$ cat src/rtl/mini_mips_multicycle.sv
// mini_mips_multicycle: multi-cycle Mini-MIPS core with one shared instruction/data
// memory port. A single FSM sequences fetch, decode, execute, memory and write-back.
// Unsupported or misaligned operations park the core in HALT until reset.
//
// Ports:
//   clk, reset          rising-edge clock, synchronous active-high reset
//   mem_req/mem_we      request strobe (held until mem_ack) and write select
//   mem_addr/mem_wdata  word-aligned byte address and store data
//   mem_rdata/mem_ack   read data and completion, both sampled in the ack cycle
//   pc                  current program counter
//   retire              pulse in the final cycle of each completed instruction
//   instret             retired-instruction counter (wraps)
//   halted              high while the core sits in HALT
module mini_mips_multicycle #(
  parameter logic [31:0] RESET_PC  = 32'h0000_0000,
  parameter int          REG_COUNT = 32
) (
  input  logic        clk,
  input  logic        reset,
  output logic        mem_req,
  output logic        mem_we,
  output logic [31:0] mem_addr,
  output logic [31:0] mem_wdata,
  input  logic [31:0] mem_rdata,
  input  logic        mem_ack,
  output logic [31:0] pc,
  output logic        retire,
  output logic [31:0] instret,
  output logic        halted
);

  localparam int IW = (REG_COUNT > 1) ? $clog2(REG_COUNT) : 1;

  localparam logic [5:0] OP_R    = 6'h00;
  localparam logic [5:0] OP_ADDI = 6'h08;
  localparam logic [5:0] OP_LW   = 6'h23;
  localparam logic [5:0] OP_SW   = 6'h2B;
  localparam logic [5:0] OP_BEQ  = 6'h04;
  localparam logic [5:0] OP_J    = 6'h02;
  localparam logic [5:0] OP_HALT = 6'h3F;

  localparam logic [5:0] FN_ADD = 6'h20;
  localparam logic [5:0] FN_SUB = 6'h22;
  localparam logic [5:0] FN_AND = 6'h24;
  localparam logic [5:0] FN_OR  = 6'h25;
  localparam logic [5:0] FN_SLT = 6'h2A;

  typedef enum logic [2:0] {
    S_FETCH  = 3'd0,
    S_DECODE = 3'd1,
    S_EXEC   = 3'd2,
    S_MEM    = 3'd3,
    S_WB     = 3'd4,
    S_HALT   = 3'd5,
    S_RST    = 3'd7
  } state_e;

  state_e      state_q;
  logic [31:0] pc_q, instret_q;
  logic [31:0] ir_q, a_q, b_q, imm_q, aluout_q, mdr_q;
  logic [31:0] regs_q [REG_COUNT];
  logic [31:0] alu_d;

  logic [5:0]    opcode, funct;
  logic [IW-1:0] rs_idx, rt_idx, rd_idx;

  assign opcode = ir_q[31:26];
  assign funct  = ir_q[5:0];
  assign rs_idx = ir_q[21 +: IW];
  assign rt_idx = ir_q[16 +: IW];
  assign rd_idx = ir_q[11 +: IW];

  function automatic logic decode_ok(input logic [5:0] op, input logic [5:0] fn);
    if (op == OP_R)
      return (fn == FN_ADD) || (fn == FN_SUB) || (fn == FN_AND) ||
             (fn == FN_OR)  || (fn == FN_SLT);
    return (op == OP_ADDI) || (op == OP_LW) || (op == OP_SW) ||
           (op == OP_BEQ)  || (op == OP_J)  || (op == OP_HALT);
  endfunction

  // R-type uses funct; every other user of the ALU (ADDI, LW/SW address) is A+IMM.
  always_comb begin
    alu_d = a_q + imm_q;
    if (opcode == OP_R) begin
      unique case (funct)
        FN_ADD:  alu_d = a_q + b_q;
        FN_SUB:  alu_d = a_q - b_q;
        FN_AND:  alu_d = a_q & b_q;
        FN_OR:   alu_d = a_q | b_q;
        FN_SLT:  alu_d = {31'd0, ($signed(a_q) < $signed(b_q))};
        default: alu_d = 32'd0;
      endcase
    end
  end

  // Memory port and retire decode straight from state; reset forces them idle
  // so a stale state never leaks a request during the reset cycle.
  always_comb begin
    mem_req   = 1'b0;
    mem_we    = 1'b0;
    mem_addr  = 32'd0;
    mem_wdata = 32'd0;
    retire    = 1'b0;
    if (!reset) begin
      unique case (state_q)
        S_FETCH: begin
          mem_req  = 1'b1;
          mem_addr = pc_q;
        end
        S_MEM: begin
          mem_req  = 1'b1;
          mem_we   = (opcode == OP_SW);
          mem_addr = aluout_q;
          if (opcode == OP_SW) mem_wdata = b_q;
          retire   = (opcode == OP_SW) && mem_ack;
        end
        S_EXEC:  retire = (opcode == OP_BEQ) || (opcode == OP_J);
        S_WB:    retire = 1'b1;
        default: retire = 1'b0;
      endcase
    end
  end

  assign pc      = reset ? RESET_PC : pc_q;
  assign instret = reset ? 32'd0 : instret_q;
  assign halted  = !reset && (state_q == S_HALT);

  always_ff @(posedge clk) begin
    if (reset) begin
      state_q   <= S_RST;
      pc_q      <= RESET_PC;
      instret_q <= 32'd0;
      for (int i = 0; i < REG_COUNT; i++) regs_q[i] <= 32'd0;
    end else begin
      if (retire) instret_q <= instret_q + 32'd1;
      unique case (state_q)
        S_RST: state_q <= S_FETCH;
        S_FETCH: if (mem_ack) begin
          ir_q    <= mem_rdata;
          pc_q    <= pc_q + 32'd4;
          state_q <= S_DECODE;
        end
        S_DECODE: begin
          a_q     <= regs_q[rs_idx];
          b_q     <= regs_q[rt_idx];
          imm_q   <= {{16{ir_q[15]}}, ir_q[15:0]};
          state_q <= decode_ok(opcode, funct) ? S_EXEC : S_HALT;
        end
        S_EXEC: begin
          unique case (opcode)
            OP_R, OP_ADDI: begin
              aluout_q <= alu_d;
              state_q  <= S_WB;
            end
            OP_LW, OP_SW: begin
              aluout_q <= alu_d;
              // Misaligned address halts before any request goes out.
              state_q  <= (alu_d[1:0] != 2'b00) ? S_HALT : S_MEM;
            end
            OP_BEQ: begin
              // pc_q already holds pc+4 from FETCH.
              if (a_q == b_q) pc_q <= pc_q + {imm_q[29:0], 2'b00};
              state_q <= S_FETCH;
            end
            OP_J: begin
              pc_q    <= {pc_q[31:28], ir_q[25:0], 2'b00};
              state_q <= S_FETCH;
            end
            default: state_q <= S_HALT;
          endcase
        end
        S_MEM: if (mem_ack) begin
          if (opcode == OP_SW) begin
            state_q <= S_FETCH;
          end else begin
            mdr_q   <= mem_rdata;
            state_q <= S_WB;
          end
        end
        S_WB: begin
          // Index 0 is never written, so r0 reads as zero forever.
          if (opcode == OP_R) begin
            if (rd_idx != '0) regs_q[rd_idx] <= aluout_q;
          end else if (opcode == OP_ADDI) begin
            if (rt_idx != '0) regs_q[rt_idx] <= aluout_q;
          end else begin
            if (rt_idx != '0) regs_q[rt_idx] <= mdr_q;
          end
          state_q <= S_FETCH;
        end
        S_HALT:  state_q <= S_HALT;
        default: state_q <= S_RST;
      endcase
    end
  end

endmodule

$ cat config.mk
export PLATFORM = ihp-sg13g2
export DESIGN_NAME = mini_mips_multicycle
export DESIGN_NICKNAME = d
export VERILOG_FILES = /design/src/rtl/mini_mips_multicycle.sv
export SDC_FILE = /design/constraint.sdc
export NUM_CORES = 2
export LEC_CHECK = 0
export BUFFER_PORTS_ARGS = -buffer_cell sg13g2_buf_2
export CORE_ASPECT_RATIO = 1.5
export CORE_MARGIN = 17
export CORE_UTILIZATION = 57
export CTS_BUF_LIST = sg13g2_buf_8
export DETAILED_ROUTE_END_ITERATION = 10
export PLACE_DENSITY = 0.81
export REMOVE_ABC_BUFFERS = 1
export SLEW_MARGIN = 10
export SYNTH_ARGS = -nofsm -noshare
export SYNTH_HDL_FRONTEND = slang
export SYNTH_SLANG_ARGS = --single-unit
$ cat constraint.sdc
create_clock -name clk -period 5.88 [get_ports clk]
set_clock_uncertainty 0.2 [all_clocks]
set_input_delay 0.588 -clock clk [delete_from_list [all_inputs] [get_ports clk]]
set_output_delay 0.588 -clock clk [all_outputs]
set_load 0.02 [all_outputs]
==> summary.txt <==
Run status
  • Status: finished with violations
  • Failing checks: fanout limit

Worst hold path
  • Worst Hold Class: reg2reg
  • Hold Path Depth: 2

Timing
  • Tmin final: 3.683 ns
  • Final period util: 0.6264
  • Tightest hold margin: 0.08824 ns
  • Slack of the critical path: 2.197 ns
  • Worst slew pin tran: 0.8760 ns
  • Final setup fails: 0
  • Hold Vio Cnt, Final: 0
  • Fmax achieved: 0.2715 GHz
  • Max-fanout violation count: 2
  • RSZ-0062 raised after global routing: no
  • Relative slew slack: 0.6506
  • Final Slew Violations: 0

Cells and area
  • Storage cell area: 60400 sq um
  • Area used by multi-input combinational logic: 68460 sq um
  • Fill cells: 11884
  • Area Growth Syn to Fin: 8.525%
  • Finished Cell Area: 152900 sq um
  • Ratio of cells with drive above 1 in the final layout: 0.04460
  • Final net count: 9155
  • Non-filler cells in the finished layout: 9128

Logic synthesis
  • Sequential area share after synthesis: 0.4287
  • Synth cell types: 43
  • Post-Syn Area: 140900 sq um
  • Ys Warns: 1
  • Synthesized instance count: 7551
  • Top FF cell, synth: dfrbpq_1
  • Avg Inst Size Synth: 18.66 sq um
  • Yosys reg bits: 1233

CTS
  • CTS tree: done
  • Clock root buffer: buf_8
  • H-tree depth: 5
  • Post-CTS setup repair buffer count: 0
  • Reg clk slew, reported paths: 0.04 ns
  • Sink Count: 1233
  • Hold_buf cts: 1
  • CTS Buf Count: 204
  • Deepest clock path buffer count: 4
  • Worst skew pair latency: 0.50 ns
  • Post_cts resized: 0

Placed design
  • GP Congestion: 0.5826
  • Post-place setup slack: 2.190 ns
  • Post-DP HPWL: 281.8 mm
  • Placement Cell Area: 147800 sq um
  • Placed insts: 8906
  • Port Buf Inserts: 164

Floorplan
  • Initial core utilization: 0.5744
  • Die Y: 642.9 microns
  • Core Box Area: 245300 sq um
  • Io pins: 167
  • Die extent in x: 440.0 microns
  • Die ar.: 282900 sq um
  • # rows: 160
  • Tapcells: 0

Power
  • LEAKAGE: 6559 nW
  • Power density cells: 165.7 nW/um^2
  • Worst vdd ir: 0.005354 V

Detailed routing
  • DRC Markers: 0
  • Final ANT Viol Nets: 0
  • Drt total wl: 356.3 mm
  • Iteration-0 DRC Markers: 6952
  • Initial DRT Pass Iterations: 5
  • Vias: 67751
  • Post-DR vias/cell: 7.422
  • Routed WL per cell: 39.03 microns

Worst setup path
  • Setup crit start kind: flop
  • R2r setup slk: 2.20 ns
  • Critical Path End Type: flop
  • Maximum fanout along the worst path: 8
  • CP cell instances: nor4_1, and2_1, nand2b_1, nand3_1, buf_1, mux2_1, or2_1, nand2b_1, buf_1, buf_1, buf_1, buf_1, nand3b_1, o21ai_1
  • Crit path depth: 14
  • Register-to-Register Path Depth: 14
  • WP buf/inv: 5
  • Critical path class: reg2reg
  • Delay-heaviest family, CP: simple AND/OR/NAND/NOR gates
  • CP most frequent cell: buf_1
  • CP max-delay cell: nor4_1
  • Worst path max stage delay: 0.45 ns
  • CP required: 6.02 ns
  • Arr. time, crit path: 3.83 ns

Flow run
  • Max cap viols: 0

GRT
  • All-layer global routing usage: 0.1568
  • First-pass GRT wire length: 514.3 mm
  • Number of global-route vias before repair: 62840
  • Grt ovf: 0
  • Antenna violations before repair: 1
  • Largest net degree at the start of global routing: 17
routing by layer:
metal   vias to the layer above  track usage  wire length [microns]
Metal1                    30765            -                      -
Metal2                    32248       0.3939                 169200
Metal3                     4638       0.2251                 144600
Metal5                        -            0                    664
Metal4                      100      0.02735                  41740
cell usage after synthesis (95+ instances only):
library cell | instances | area [sq um]
nand3b_1 | 1009 | 12820
a21oi_1 | 274 | 2486
dfrbpq_1 | 1233 | 60400
nor2b_1 | 168 | 1524
mux2_1 | 240 | 4355
buf_2 | 154 | 1397
a22oi_1 | 136 | 1475
nand2b_1 | 98 | 889.1
buf_4 | 182 | 2642
and2_1 | 99 | 898.1
mux4_1 | 529 | 20160
nand2_1 | 277 | 2010
o21ai_1 | 1297 | 11770
nor2_1 | 268 | 1945
buf_1 | 695 | 5044
inv_1 | 130 | 707.6
nand3_1 | 97 | 880.0
nor3_1 | 95 | 861.8
logic make-up (layout without fill, tap and decap cells):
kind of cell,count (synthesis),after routing,share of synthesized area
muxes,770,770,0.1741
DFF,1233,1233,0.4287
AOI/OAI and AO/OA,1826,1826,0.1233
buffers and inverters,1246,1587,0.08539
xor gates and xnor gates,167,167,0.01720
and+or+nand+nor,2307,2307,0.1712
other,2,1238,0.0001030
placed cells by master, fill, tap and decap left out, drive strengths merged, types with 7 or more instances in the layout:
master,netlist,routed
buf,1114,1446
o21ai,1297,1297
dfrbpq,1233,1233
tiehi,1,1233
nand3b,1009,1009
mux4,529,529
nand2,278,278
a21oi,277,277
nor2,273,273
mux2,241,241
nor2b,171,171
a22oi,136,136
inv,131,133
and2,99,99
nand2b,98,98
nor3,98,98
nand3,97,97
xnor2,93,93
xor2,74,74
a221oi,70,70
or2,53,53
nor4,49,49
a21o,46,46
nand4,37,37
and3,21,21
and4,9,9
or4,8,8
dlygate4sd3,0,8
or3,7,7
report_power, final:
group          internal, mW  switching (mW)
Clock                  2.63            2.24
Sequential             12.0           0.490
Combinational          3.77            4.19
final cells by class:
cell class | instances | share of cell area
inverters | 131 | 0.004675
clock inverters | 2 | 0.0001542
tie cells | 1235 | 0.05861
repair buffers | 1245 | 0.06154
multi-input cells | 5070 | 0.4477
clock buffers | 209 | 0.03224
diodes | 3 | 0.0001068
flip-flops and latches | 1233 | 0.3950
registers in the layout, indices dropped and copies added (netlist names):
register / count
a_q: 32
aluout_q: 32
b_q: 32
imm_q: 16
instret_q: 32
ir_q: 32
mdr_q: 32
pc_q: 30
regs_q: 992
state_q: 3
worst paths after layout:
kind,start,endpoint
worst max register to register,ir_q[30],regs_q[17][30]
worst max-delay path,ir_q[30],regs_q[17][30]
worst min register to register,a_q[27],a_q[27]
worst min-delay path,a_q[27],a_q[27]
metrics by stage:
stage	setup TNS [ns]	total power, mW	utilization
floorplan	-2572.59	22.45	-
global placement	0	20.24	0.6026
detailed placement	0	20.36	0.6026
CTS	0	25.09	0.6229
global route	0	26.01	0.6233
finish	0	25.34	0.6234
worst min-delay path, stage by stage (launching register included):
cell	delay [ns]
dfrbpq_1	0.18
nand2_1	0.04
o21ai_1	0.04
Power figures use the tool's default switching activity.
